--- config.mk ---
export PLATFORM = ihp-sg13g2
export DESIGN_NAME = step_counter
export DESIGN_NICKNAME = d
export VERILOG_FILES = /design/src/rtl/step_counter_pkg.sv /design/src/rtl/step_counter_core.sv /design/src/rtl/step_counter.sv
export SDC_FILE = /design/constraint.sdc
export NUM_CORES = 1
export LEC_CHECK = 0
export ABC_AREA = 1
export BUFFER_PORTS_ARGS = -buffer_cell sg13g2_buf_2
export CAP_MARGIN = 20
export CORE_AREA = 22 22 85 88
export DETAILED_ROUTE_END_ITERATION = 6
export DIE_AREA = 0 0 107 110
export PLACE_DENSITY = 0.3
export SLEW_MARGIN = 5
export SYNTH_ARGS = -nofsm -noshare
export SYNTH_HDL_FRONTEND = slang
export SYNTH_SLANG_ARGS = --single-unit
export TNS_END_PERCENT = 30
--- constraint.sdc ---
create_clock -name clk -period 0.8 [get_ports clk]
set_clock_uncertainty 0.2 [all_clocks]
set_input_delay 0.16 -clock clk [delete_from_list [all_inputs] [get_ports clk]]
set_output_delay 0.16 -clock clk [all_outputs]
set_load 0.05 [all_outputs]
--- src/rtl/step_counter_pkg.sv ---
// step_counter_pkg: state encoding and count-direction constants shared by step_counter and its core
package step_counter_pkg;
  typedef enum logic {ST_IDLE = 1'b0, ST_RUN = 1'b1} state_t;
  localparam logic DIR_UP   = 1'b0;
  localparam logic DIR_DOWN = 1'b1;
endpackage

--- src/rtl/step_counter_core.sv ---
// step_counter_core: WIDTH-bit counter register with async clear, sync load, enable and up/down select
module step_counter_core
  import step_counter_pkg::*;
#(
  parameter int WIDTH = 2
) (
  input  logic             clk,
  input  logic             aclr_n,
  input  logic             load,
  input  logic [WIDTH-1:0] load_val,
  input  logic             en,
  input  logic             dir,
  output logic [WIDTH-1:0] count
);
  logic [WIDTH-1:0] count_q, count_d;
  // load wins over counting; disabled counter holds
  always_comb begin
    count_d = load ? load_val :
              !en ? count_q :
              dir == DIR_DOWN ? count_q - WIDTH'(1) : count_q + WIDTH'(1);
  end
  // count register, cleared asynchronously
  always_ff @(posedge clk or negedge aclr_n) begin
    if (!aclr_n) count_q <= '0;
    else count_q <= count_d;
  end
  assign count = count_q;
endmodule

--- src/rtl/step_counter.sv ---
// step_counter: programmable step sequencer with stall, tc and done pulse; STEP_COUNTER_DOWN_EN adds count_dir
module step_counter
  import step_counter_pkg::*;
#(
  parameter int WIDTH        = 2,
  parameter int LAST         = 3,
  parameter bit AUTO_RESTART = 1'b0
) (
  input  logic             clk,
  input  logic             aclr_n,
  input  logic             start,
  input  logic             stall,
`ifdef STEP_COUNTER_DOWN_EN
  input  logic             count_dir,
`endif
  output logic [WIDTH-1:0] count_out,
  output logic             busy,
  output logic             tc,
  output logic             done
);
  localparam logic [WIDTH-1:0] LAST_V = WIDTH'(LAST);
  if (WIDTH < 1 || LAST < 0 || longint'(LAST) > (longint'(1) << WIDTH) - 1) begin : g_last_chk
    $fatal(1, "step_counter: LAST must lie in 0..2**WIDTH-1");
  end
  state_t state_q, state_d;
  logic dir_q, dir_d, done_q, done_d, req_dir, restart, load, en;
  logic [WIDTH-1:0] term, first, load_val;
`ifdef STEP_COUNTER_DOWN_EN
  assign req_dir = count_dir;
`else
  assign req_dir = DIR_UP;
`endif
  assign busy  = state_q == ST_RUN;
  assign term  = dir_q == DIR_DOWN ? '0 : LAST_V;
  assign first = req_dir == DIR_DOWN ? LAST_V : '0;
  assign tc    = busy && count_out == term && !stall;
  // accept start from IDLE or at tc when auto-restarting; otherwise step, hold on stall, or park at 0
  always_comb begin
    restart  = start && (!busy || (AUTO_RESTART && tc));
    load     = restart || !busy || tc;
    load_val = restart ? first : '0;
    en       = !stall;
    state_d  = (restart || (busy && !tc)) ? ST_RUN : ST_IDLE;
    dir_d    = restart ? req_dir : dir_q;
    done_d   = tc;
  end
  // FSM state, latched direction and done pulse, cleared asynchronously
  always_ff @(posedge clk or negedge aclr_n) begin
    if (!aclr_n) begin
      state_q <= ST_IDLE;
      dir_q   <= DIR_UP;
      done_q  <= 1'b0;
    end else begin
      state_q <= state_d;
      dir_q   <= dir_d;
      done_q  <= done_d;
    end
  end
  assign done = done_q;
  step_counter_core #(.WIDTH(WIDTH)) u_core (
    .clk      (clk),
    .aclr_n   (aclr_n),
    .load     (load),
    .load_val (load_val),
    .en       (en),
    .dir      (dir_q),
    .count    (count_out)
  );
endmodule
Yosys cells after proc, flatten, opt, wreduce, memory -nomap -nowiden
Cells that the tools add are included.
Word-level totals
  register bits: 4
  bits in latches: 0
  RAM bits: 0
  memory bits (read-only): 0
  input port bits: 4
  output and inout bits: 5
  logic and storage cells: 19
  memories: 0
Cells by class
  add/sub/neg operators: 1
  multipliers: 0
  divide/modulo/power cells: 0
  $lt $le $gt $ge: 0
  equal/unequal tests: 2
  shift operators: 0
  muxes and demuxes: 3
  bitwise operators: 0
  reductions and logical operators: 10
Operator list (number)
  $logic_and A1 B1 Y1: 4
  $mux W2: 2
  $logic_not A1 Y1: 3
  $logic_or A1 B1 Y1: 3
  $add A2 B1 Y2 const B: 1
  $eq A2 B2 Y1 const B: 1
  $ne A2 B1 Y1 const B: 1
  $mux W1: 1

Longest topological paths before layout
Gate-level depths: netlist of run 1.
  depth after elaboration: 7
  gate-level depth with buffers: 4
  depth with buffers taken out: 4

Hierarchy
Synthesis of run 1 repeated with hierarchy kept, for this count alone.
Unflattened totals
  cell total of the unflattened synthesis: 28
  area total of the unflattened synthesis: 419.1 um^2
By module, submodules not included
  step_counter_core: instances 1, cells an instance 17, area each 237.7 um^2, seq. area each 98.0 um^2
  step_counter: instances 1, cells an instance 11, area each 181.4 um^2, seq. area each 98.0 um^2

Worst setup path before layout of run 1
OpenSTA, ideal clock, no wires.
  kind: register -> register
  start: register u_core.count_q[0], in the netlist u_core.count[0]
  end: register done_q, in the netlist done
  setup time: 0.229 ns
  arrival time: 0.729 ns
  required time: 0.371 ns
  setup slack: -0.358 ns
  stages on the path, launching flop included: 3
  path buffers: 0
  clock period less this slack: 1.158 ns
  cells stage by stage: dfrbpq_1 -> nand2_2 -> nor3_2
On the way
  cells in the longest elaborated chain, start to end: 3
Ends and longest elaborated chain
  start, declared: line step_counter_core.sv:15  | logic [WIDTH-1:0] count_q, count_d;
  start signal, assigned: line step_counter_core.sv:25  | else count_q <= count_d;
  $eq A2 B2 Y1: line step_counter.sv:36  | assign tc = busy && count_out == term && !stall;
  $logic_and A1 B1 Y1 (2 in a row): line step_counter.sv:36
  via tc: line step_counter.sv:18  | output logic tc,
  end signal, assigned: line step_counter.sv:56  | done_q <= done_d;
  end, declared: line step_counter.sv:26  | logic dir_q, dir_d, done_q, done_d, req_dir, restart, load, en;
The timed path passes the listed nets, and every way through them passes these cells.
A chain may end at the register's enable or synchronous reset.

Worst setup path after layout of run 1
  start: register u_core.count_q[1], in the netlist u_core.count[1]
  end: output port tc
On the way
  cells in the longest elaborated chain, start to end: 3
Ends and longest elaborated chain (line)
  $eq A2 B2 Y1: step_counter.sv:36
  $logic_and A1 B1 Y1 (2 in a row): step_counter.sv:36
  end, declared: step_counter.sv:18
No other way between the ends.

==> results of run 1 <==
==> worst min-delay path by stage <==
stage / slack [ns] / from / depth (start not counted) / end
after global routing: 0.007 / start / 3 / busy$_DFF_PN0_
after global placement: 0.15 / busy$_DFF_PN0_ / 3 / done$_DFF_PN0_
after floorplan: 0.04 / stall / 1 / u_core.count[0]$_DFFE_PN0P_
after detailed placement: 0.14 / start / 3 / busy$_DFF_PN0_
after CTS: -0.0006 / start / 3 / busy$_DFF_PN0_
final: 0.007 / start / 3 / busy$_DFF_PN0_
==> critical path, stage by stage (launching register included) <==
cell and delay, ns:
dfrbpq_2 0.19, nand2_2 0.05, nor3_2 0.14, buf_8 0.12
==> logic make-up after synthesis <==
| kind of cell | share of synthesized area [%] |
|---|---|
| AOI/OAI and AO/OA | 2.73 |
| buffers and inverters | 7.10 |
| DFF | 59.0 |
| and+or+nand+nor | 31.1 |
==> power breakdown <==
part	switching [mW]	total, mW	internal, mW
Sequential	0.0357	0.431	0.395
Clock	0.0547	0.142	0.0872
Combinational	0.323	0.729	0.406
Total	0.413	1.30	0.888
==> layout make-up <==
type	count	area [µm²]
clock buffer	4	34.5
fill	311	3390
inverter	3	23.6
multi-input combinational	11	122
sequential	4	201
timing repair buffer	16	269
==> placed cells by master (no fill, tap or decap), types with 2 or more instances in the layout <==
cell type	instances
nor2_1	2
buf_1	4
nand2_2	3
dfrbpq_2	3
buf_8	6
buf_2	8
==> flip-flops by register name (all words and copies together) (netlist names) <==
| signal | flops |
|---|---|
| u_core.count | 2 |
| busy | 1 |
| done | 1 |
==> what timing repair did <==
action,in CTS,in global routing
setup buffers,0,2
gates resized for setup,10,10
cloned,0,0
pin swaps,0,1
endpoints found under the hold margin,1,0
endpoints found under the setup margin,6,9
==> per-stage QoR <==
| stage | total power [mW] | hold WS [ns] |
|---|---|---|
| 6_report | 1.30 | 0.00658 |
| 5_1_grt | 1.37 | 0.00716 |
| 4_1_cts | 1.16 | -0.000606 |
| 3_5_place_dp | 0.872 | 0.143 |
| 3_3_place_gp | 0.876 | 0.149 |
| 2_1_floorplan | 0.713 | 0.0353 |
==> metal layers <==
metal / share of wire [%] / track usage (%) / up-vias
Metal1: - / - / 97
Metal2: 39 / 2.25 / 74
Metal3: 61 / 2.39 / 0
Metal4: 0 / 0 / 0
Metal5: 0 / 0 / -
==> metrics.txt, run 1 <==
period utilisation layout 124%; Worst Setup End Kind output port; Wirelength per Cell ~23 µm; critical path arrival 0.63 ns; initial antenna violation count 0; full die area about 12000 µm²; 1st-iter DRT viols 3; clk slew on worst S/H paths 0.04 ns; nets 43; Max FO, Critical Path 2; Residual DRC 0; total CTS buffers 3; WL Metal2 around 340 µm; worst reg2reg setup slack -0.08 ns; routed wl Metal4 0 µm; Hold Vio Cnt, Final 0; Metal3 wire length between 500 and 600 µm; core area ~4000 µm²; vias in the first global route ~200; CTS tree done; Placed Instances 32; CP Class register to output port; CTS root buffer buf_2; chip height around 110 µm; # setup viols final 8; Placer Congestion between 0.4 and 0.5; reg-to-reg critical path startpoint u_core.count[1]$_DFFE_PN0P_; #FFs+latches synth 4; Vias between 150 and 200; number of tapcells 0; Placed Area 463 µm²; CTS H-tree depth 1; Slew Limit Fails 0; port bufs 8; setup ws final -0.192 ns; R2R cell count 5; Critical path destination tc; critical path startpoint u_core.count[1]$_DFFE_PN0P_; Synth Area per Inst 18.4 µm²; most common cell in the netlist dfrbpq_1; fmax ~1000 MHz; Hold Path Class input pin to register; largest net degree at the start of global routing 5; Least-Margin Pin Slew ~0.12 ns; Initial Util 8.22%; Max-Cap Viols 0; ys flop type dfrbpq_1; synth cell count leaders 4 x dfrbpq_1, 2 x nand2_1, 2 x nand2_2, 2 x nor2_1; Final ANT Viol Nets 0; Period minus WS final about 0.99 ns; clk buf depth 2; Detailed Routing Iterations Pass 1 2; Ys Warns 1; Final Cell Area around 650 µm²; sequential fraction of the synthesis area between 50% and 60%; antenna diode count 0; Yosys top cell area share about three fifths; Fin Setup TNS -0.621 ns; Post-Route WL a little under 900 µm; Die Wd around 110 µm; WP data required around 0.44 ns; Reg2Reg Capture Point busy$_DFF_PN0_; maximum vdd drop ~0.0026 V; layout cell share with drive strength beyond 1 approximately 74%; DP Worst Slack -0.0816 ns; RSZ-0062 raised after global routing yes; fin util 16.1%; drt via density around 4.5; first-pass GRT wire length 1350 µm; Gate Count Post-Synth 18; Mapped Nets 22; Mapped Area 332 µm²; largest area contributor in the netlist dfrbpq_1; max-fanout violation count 0; main area contributors after synthesis dfrbpq_1 59%, nand2_2 6.6%, nor3_2 4.9%, nand2_1 4.4%, nand2b_2 4.4%; Tot GR Track Use approximately 1.2%; count of non-filler cells in the finished layout 38; Pwr Density around 2000 nW/µm²; Slew HR between 90% and 100%; I/O pin cnt 9; Clock Latency Late Sink roughly 0.14 ns; P&R area growth vs syn 95.6%; run status complete, but fails checks; failing checks negative setup slack; clock sinks 4; grt total ovfl 0; num rows 17; Critical Path Start Type register; post-synth cell types 12; Leak Pwr 215 nW
(Power assumes the default switching activity.)
==> run 2, diff against run 1 <==
==> constraint.sdc (replaced) <==
create_clock -name clk -period 1.2 [get_ports clk]
set_clock_uncertainty 0.2 [all_clocks]
set_input_delay 0.24 -clock clk [delete_from_list [all_inputs] [get_ports clk]]
set_output_delay 0.24 -clock clk [all_outputs]
set_load 0.05 [all_outputs]
==> run 2 against run 1 <==
  * The run now ends clean
  * Worst setup slack better by 0.25 ns
  * Sequential share of layout area up 13 points
  * Largest power group is now sequential cells
  * Clock power down 45%
  * Global-route usage down 0.19 points
  * Power down 52%
  * Highest routed layer unchanged
  * Flip-flop and latch count unchanged
  * Die area unchanged
  * Combinational power down 63%
  * Critical endpoint unchanged
==> metrics.txt, run 2 (synthesized netlist as in run 1, its figures left out) <==
Final Cell Area 446 µm² (-31%); # setup viols final 0 (-8); Clock Latency Late Sink 0.13 ns (about the same); largest net degree at the start of global routing 5 (unchanged); Final ANT Viol Nets 0 (unchanged); Detailed Routing Iterations Pass 1 2 (unchanged); Max FO, Critical Path 4 (+2); Max-Cap Viols 0 (unchanged); CTS tree done; Sw Share 37.2% (+5.5 points); full die area 11800 µm² (unchanged); drt via density 4.61 (+2.5%); maximum vdd drop 0.00278 V (+7.8%); clk buf depth 2 (unchanged); Residual DRC 0 (unchanged); Placer Congestion 0.487 (+1.2%); Metal3 wire length 541 µm (+1.3%); CTS Hold Bufs 0; Post-CTS Resized 0 (-10); Pwr Density 1410 nW/µm² (-30%); fin util 11.0% (-5.0 points); Placed Area 419 µm² (-9.4%); clock sinks 4 (unchanged); first-pass GRT wire length 1030 µm (-24%); Critical Path Start Type register; fmax around 870 MHz; layout cell share with drive strength beyond 1 58.1% (-16 points); run status finished, final reports clean; Fin Setup TNS 0 ns (+0.621 ns); vias in the first global route 165 (-16%); period utilisation layout about 95%; Register Area 196 µm² (-2.7%); RSZ-0062 raised after global routing no; Slew HR 95.1% (+0.10 points); Tot GR Track Use 0.979% (-0.19 points); Comb pwr share 43.3% (-13 points); most frequent cells in the layout 11 x buf_2, 4 x dfrbpq_1; total CTS buffers 3 (unchanged); DP Wirelength 672 µm; I/O pin cnt 9 (unchanged); Period minus WS final between 1 and 1.5 ns; Multi-input gate area 112 µm² (-7.5%); WL Metal2 215 µm (-37%); num rows 17 (unchanged); port bufs 8 (unchanged); Wirelength per Cell 24.4 µm (+6.3%); 1st-iter DRT viols 11 (+8); Vias 143 (-16%); Worst Setup End Kind output port; chip height 110 µm (unchanged); initial antenna violation count 0 (unchanged); CTS H-tree depth 1 (unchanged); Hold Vio Cnt, Final 0 (unchanged); number of tapcells 0 (unchanged); Setup Buffers After CTS 0 (unchanged); critical path arrival 0.71 ns (+0.08 ns); CTS root buffer buf_2; Initial Util 8.22% (unchanged); Sw Pwr 0.234 mW (-43%); Slew Limit Fails 0 (unchanged); WP data required 0.76 ns (+0.32 ns); grt total ovfl 0 (unchanged); commonest non-fill, non-tap cell in the layout buf_2; Leak Pwr 224 nW (+3.9%); clk slew on worst S/H paths 0.03 ns (about the same); routed wl Metal4 0 µm (unchanged); core area 4040 µm² (unchanged); Least-Margin Pin Slew 0.122 ns (-0.00258 ns); Die Wd 107 µm (unchanged); antenna diode count 0 (unchanged); Hold Path Class register to register; CP Class register to output port; max-fanout violation count 0 (unchanged); Fillers 322 (+3.5%); Sequential Power Share 44.2% (+11 points); nets 37 (-14%); max reg flops 2 (unchanged); P&R area growth vs syn 34.4%; P_int 0.394 mW (-56%); clock share of power 12.5% (+1.6 points); Post-Route WL 757 µm (-13%)
==> run 2: path summary, 6_finish.rpt <==
check / from / endpoint / slack (ns) / depth (start not counted)
worst min-delay path: u_core.count[0]$_DFFE_PN0P_ / done$_DFF_PN0_ / 0.08 / 2
min in group asynchronous: aclr_n / done$_DFF_PN0_ / 0.10 / 1
worst max-delay path: u_core.count[1]$_DFFE_PN0P_ / tc / 0.05 / 3
max in group asynchronous: aclr_n / u_core.count[1]$_DFFE_PN0P_ / 0.68 / 1
worst min register to register: u_core.count[0]$_DFFE_PN0P_ / done$_DFF_PN0_ / 0.08 / 2
worst max register to register: u_core.count[0]$_DFFE_PN0P_ / u_core.count[1]$_DFFE_PN0P_ / 0.38 / 4
==> run 2: power by group through the flow <==
stage                     logic, mW  clock network (mW)  registers, mW
after floorplan              0.0868                   0          0.378
after global placement        0.275                   0          0.284
final                         0.272              0.0783          0.278
after detailed placement      0.276                   0          0.279
after CTS                     0.276              0.0806          0.278
after global routing          0.289              0.0851          0.283
==> run 2: cell type report <==
cell class / count / area share [%]
flip-flops and latches: 4 / 43.9
multi-input cells: 11 / 25.2
repair buffers: 10 / 19.5
clock buffers: 3 / 6.10
inverters: 3 / 5.28
==> run 2: layer usage <==
metal   track usage (%)  share of wire [%]
Metal2             1.27                 28
Metal3             2.48                 71
Metal4                0                  0
Metal5                0                  0
==> run 2: through the flow <==
stage | hold slack, ns | power, mW | worst slack [ns] | std cells
after CTS | 0.0809 | 0.635 | 0.0504 | 31
final | 0.0828 | 0.628 | 0.0548 | 31
after floorplan | 0.115 | 0.465 | 0.0308 | 18
after global routing | 0.0861 | 0.657 | 0.00415 | 31
after detailed placement | 0.0770 | 0.555 | 0.126 | 28
after global placement | 0.0856 | 0.558 | 0.102 | 28
==> run 2: worst max-delay path, cell delays in order (launching register included) <==
cell and delay [ns]:
dfrbpq_1 0.22, nand2_2 0.07, nor3_2 0.10, buf_2 0.18
==> run 3, diff against run 2 <==
==> constraint.sdc (replaced) <==
create_clock -name clk -period 1.3 [get_ports clk]
set_clock_uncertainty 0.2 [all_clocks]
set_input_delay 0.26 -clock clk [delete_from_list [all_inputs] [get_ports clk]]
set_output_delay 0.26 -clock clk [all_outputs]
set_load 0.05 [all_outputs]
==> run 3 against run 2 <==
  * First-iteration DRC count down 73%
  * Via count up 13%
  * Combinational power down 15%
  * Utilization down 0.18 points
  * Critical path depth unchanged
  * Non-clock buffer count down 1
  * Largest power group unchanged
==> metrics.txt, run 3 (synthesized netlist as in run 1, its figures left out) <==
run status finished, final reports clean; WP data required 0.84 ns (+0.08 ns); Setup Buffers After CTS 0 (unchanged); Final Total Pwr 0.581 mW (-7.4%); Detailed Routing Iterations Pass 1 3 (+1); Placer Congestion 0.485 (-0.31%); total CTS buffers 3 (unchanged); Post-Route WL 798 µm (+5.4%); period utilisation layout ~93%; Metal2 Usage GRT 1.23% (-0.041 points); Fillers 323 (+0.31%); Metal3 Use GR 2.83% (+0.35 points); Die Wd 107 µm (unchanged); Wirelength per Cell 26.6 µm (+8.9%); Clock Latency Late Sink 0.14 ns (about the same); Post-CTS Resized 0 (unchanged); Max FO, Critical Path 5 (+1); Slew HR 95.0% (-0.19 points); Multi-input gate area 112 µm² (unchanged); CTS root buffer buf_2; Metal4 Use GR 0% (unchanged); port bufs 8 (unchanged); initial antenna violation count 0 (unchanged); clk buf depth 2 (unchanged); fmax a little over 800 MHz; Leak Pwr 224 nW (+0.13%); Fin Setup TNS 0 ns (unchanged); WP buf/inv 1 (unchanged); commonest non-fill, non-tap cell in the layout buf_2; Top Family by Delay on Critical Path flip-flops; core area 4040 µm² (unchanged); Max-Cap Viols 0 (unchanged); Tot GR Track Use 1.07% (+0.090 points); Comb pwr share 40.0% (-3.3 points); layout cell share with drive strength beyond 1 60.0% (+1.9 points); worst path cell trace nand2_2 -> nor3_2 -> buf_2; CP Class register to output port; drt via density 5.40 (+17%); chip height 110 µm (unchanged); max reg flops 2 (unchanged); Critical Path Start Type register; Final Cell Area 439 µm² (-1.6%); P_int 0.359 mW (-8.9%); Vias 162 (+13%); maximum vdd drop 0.00214 V (-23%); Pwr Density 1320 nW/µm² (-5.9%); P&R area growth vs syn 32.2%; largest net degree at the start of global routing 6 (+1); CP max stage cell dfrbpq_1; critical path arrival 0.74 ns (+0.03 ns); RSZ-0062 raised after global routing no; number of tapcells 0 (unchanged); Final ANT Viol Nets 0 (unchanged); 1st-iter DRT viols 3 (-8); CTS Hold Bufs 0 (unchanged); Sequential Power Share 46.5% (+2.3 points); clk slew on worst S/H paths 0.03 ns (about the same); DP Wirelength 655 µm (-2.6%); worst hold slack 0.102 ns (+0.0191 ns); Slew Limit Fails 0 (unchanged); vias in the first global route 166 (+0.61%); Initial Util 8.22% (unchanged); grt total ovfl 0 (unchanged); Residual DRC 0 (unchanged); Hold Path Class input pin to register; nets 36 (-2.7%); Period minus WS final about 1.2 ns; first-pass GRT wire length 1150 µm (+12%); antenna diode count 0 (unchanged); max-fanout violation count 0 (unchanged); most frequent cells in the layout 11 x buf_2, 4 x dfrbpq_1, 2 x nand2_2, 2 x nor2_1, 2 x nand2_1; clock share of power 13.5% (+1.0 points); Sw Pwr 0.222 mW (-5.0%); most used routing layer Metal3; I/O pin cnt 9 (unchanged); Register Area 196 µm² (unchanged); Least-Margin Pin Slew 0.126 ns (+0.00465 ns); Placed Area 412 µm² (-1.7%); full die area 11800 µm² (unchanged); Sw Share 38.2% (+0.97 points); num rows 17 (unchanged); Worst Setup End Kind output port; # setup viols final 0 (unchanged); Hold Vio Cnt, Final 0 (unchanged); max incr delay on CP 0.24 ns (+0.02 ns); clock sinks 4 (unchanged); fin util 10.9% (-0.18 points); CTS H-tree depth 1 (unchanged); CTS tree done
run 3: changes by cell type in the layout (fill, tap and decap cells not counted), sizes merged:
cell	previous run	this run
buf	13	12
run 3: final timing paths:
path / start / end / slack (ns) / cells after the start
max: u_core.count[0]$_DFFE_PN0P_ / tc / 0.1 / 3
min: stall / done$_DFF_PN0_ / 0.10 / 2
max reg2reg: u_core.count[0]$_DFFE_PN0P_ / busy$_DFF_PN0_ / 0.52 / 3
min reg2reg: busy$_DFF_PN0_ / done$_DFF_PN0_ / 0.10 / 2
max in group asynchronous: aclr_n / u_core.count[1]$_DFFE_PN0P_ / 0.75 / 1
min in group asynchronous: aclr_n / busy$_DFF_PN0_ / 0.13 / 1
run 3: final cells by class:
type | instances | share of cell area [%]
Clock buffer | 3 | 6.20
Inverter | 3 | 5.37
Multi-Input combinational cell | 11 | 25.6
Sequential cell | 4 | 44.6
Timing Repair Buffer | 9 | 18.2
run 3: power groups by stage:
stage	sequential, mW	clock [mW]	combinational [mW]
global placement	0.271	0	0.237
CTS	0.269	0.0810	0.236
floorplan	0.349	0	0.0801
detailed placement	0.270	0	0.235
finish	0.270	0.0787	0.232
global route	0.274	0.0846	0.247
run 3: metrics by stage:
| stage | std cells | setup slack (ns) |
|---|---|---|
| floorplan | 18 | 0.111 |
| global placement | 27 | 0.195 |
| detailed placement | 27 | 0.168 |
| CTS | 30 | 0.0813 |
| global route | 30 | 0.0412 |
| finish | 30 | 0.0961 |
run 3: routing by layer:
layer   vias to the layer above  wire [µm]
Metal1                       82          -
Metal2                       80        207
Metal5                        -          0
Metal3                        0        590
Metal4                        0          0
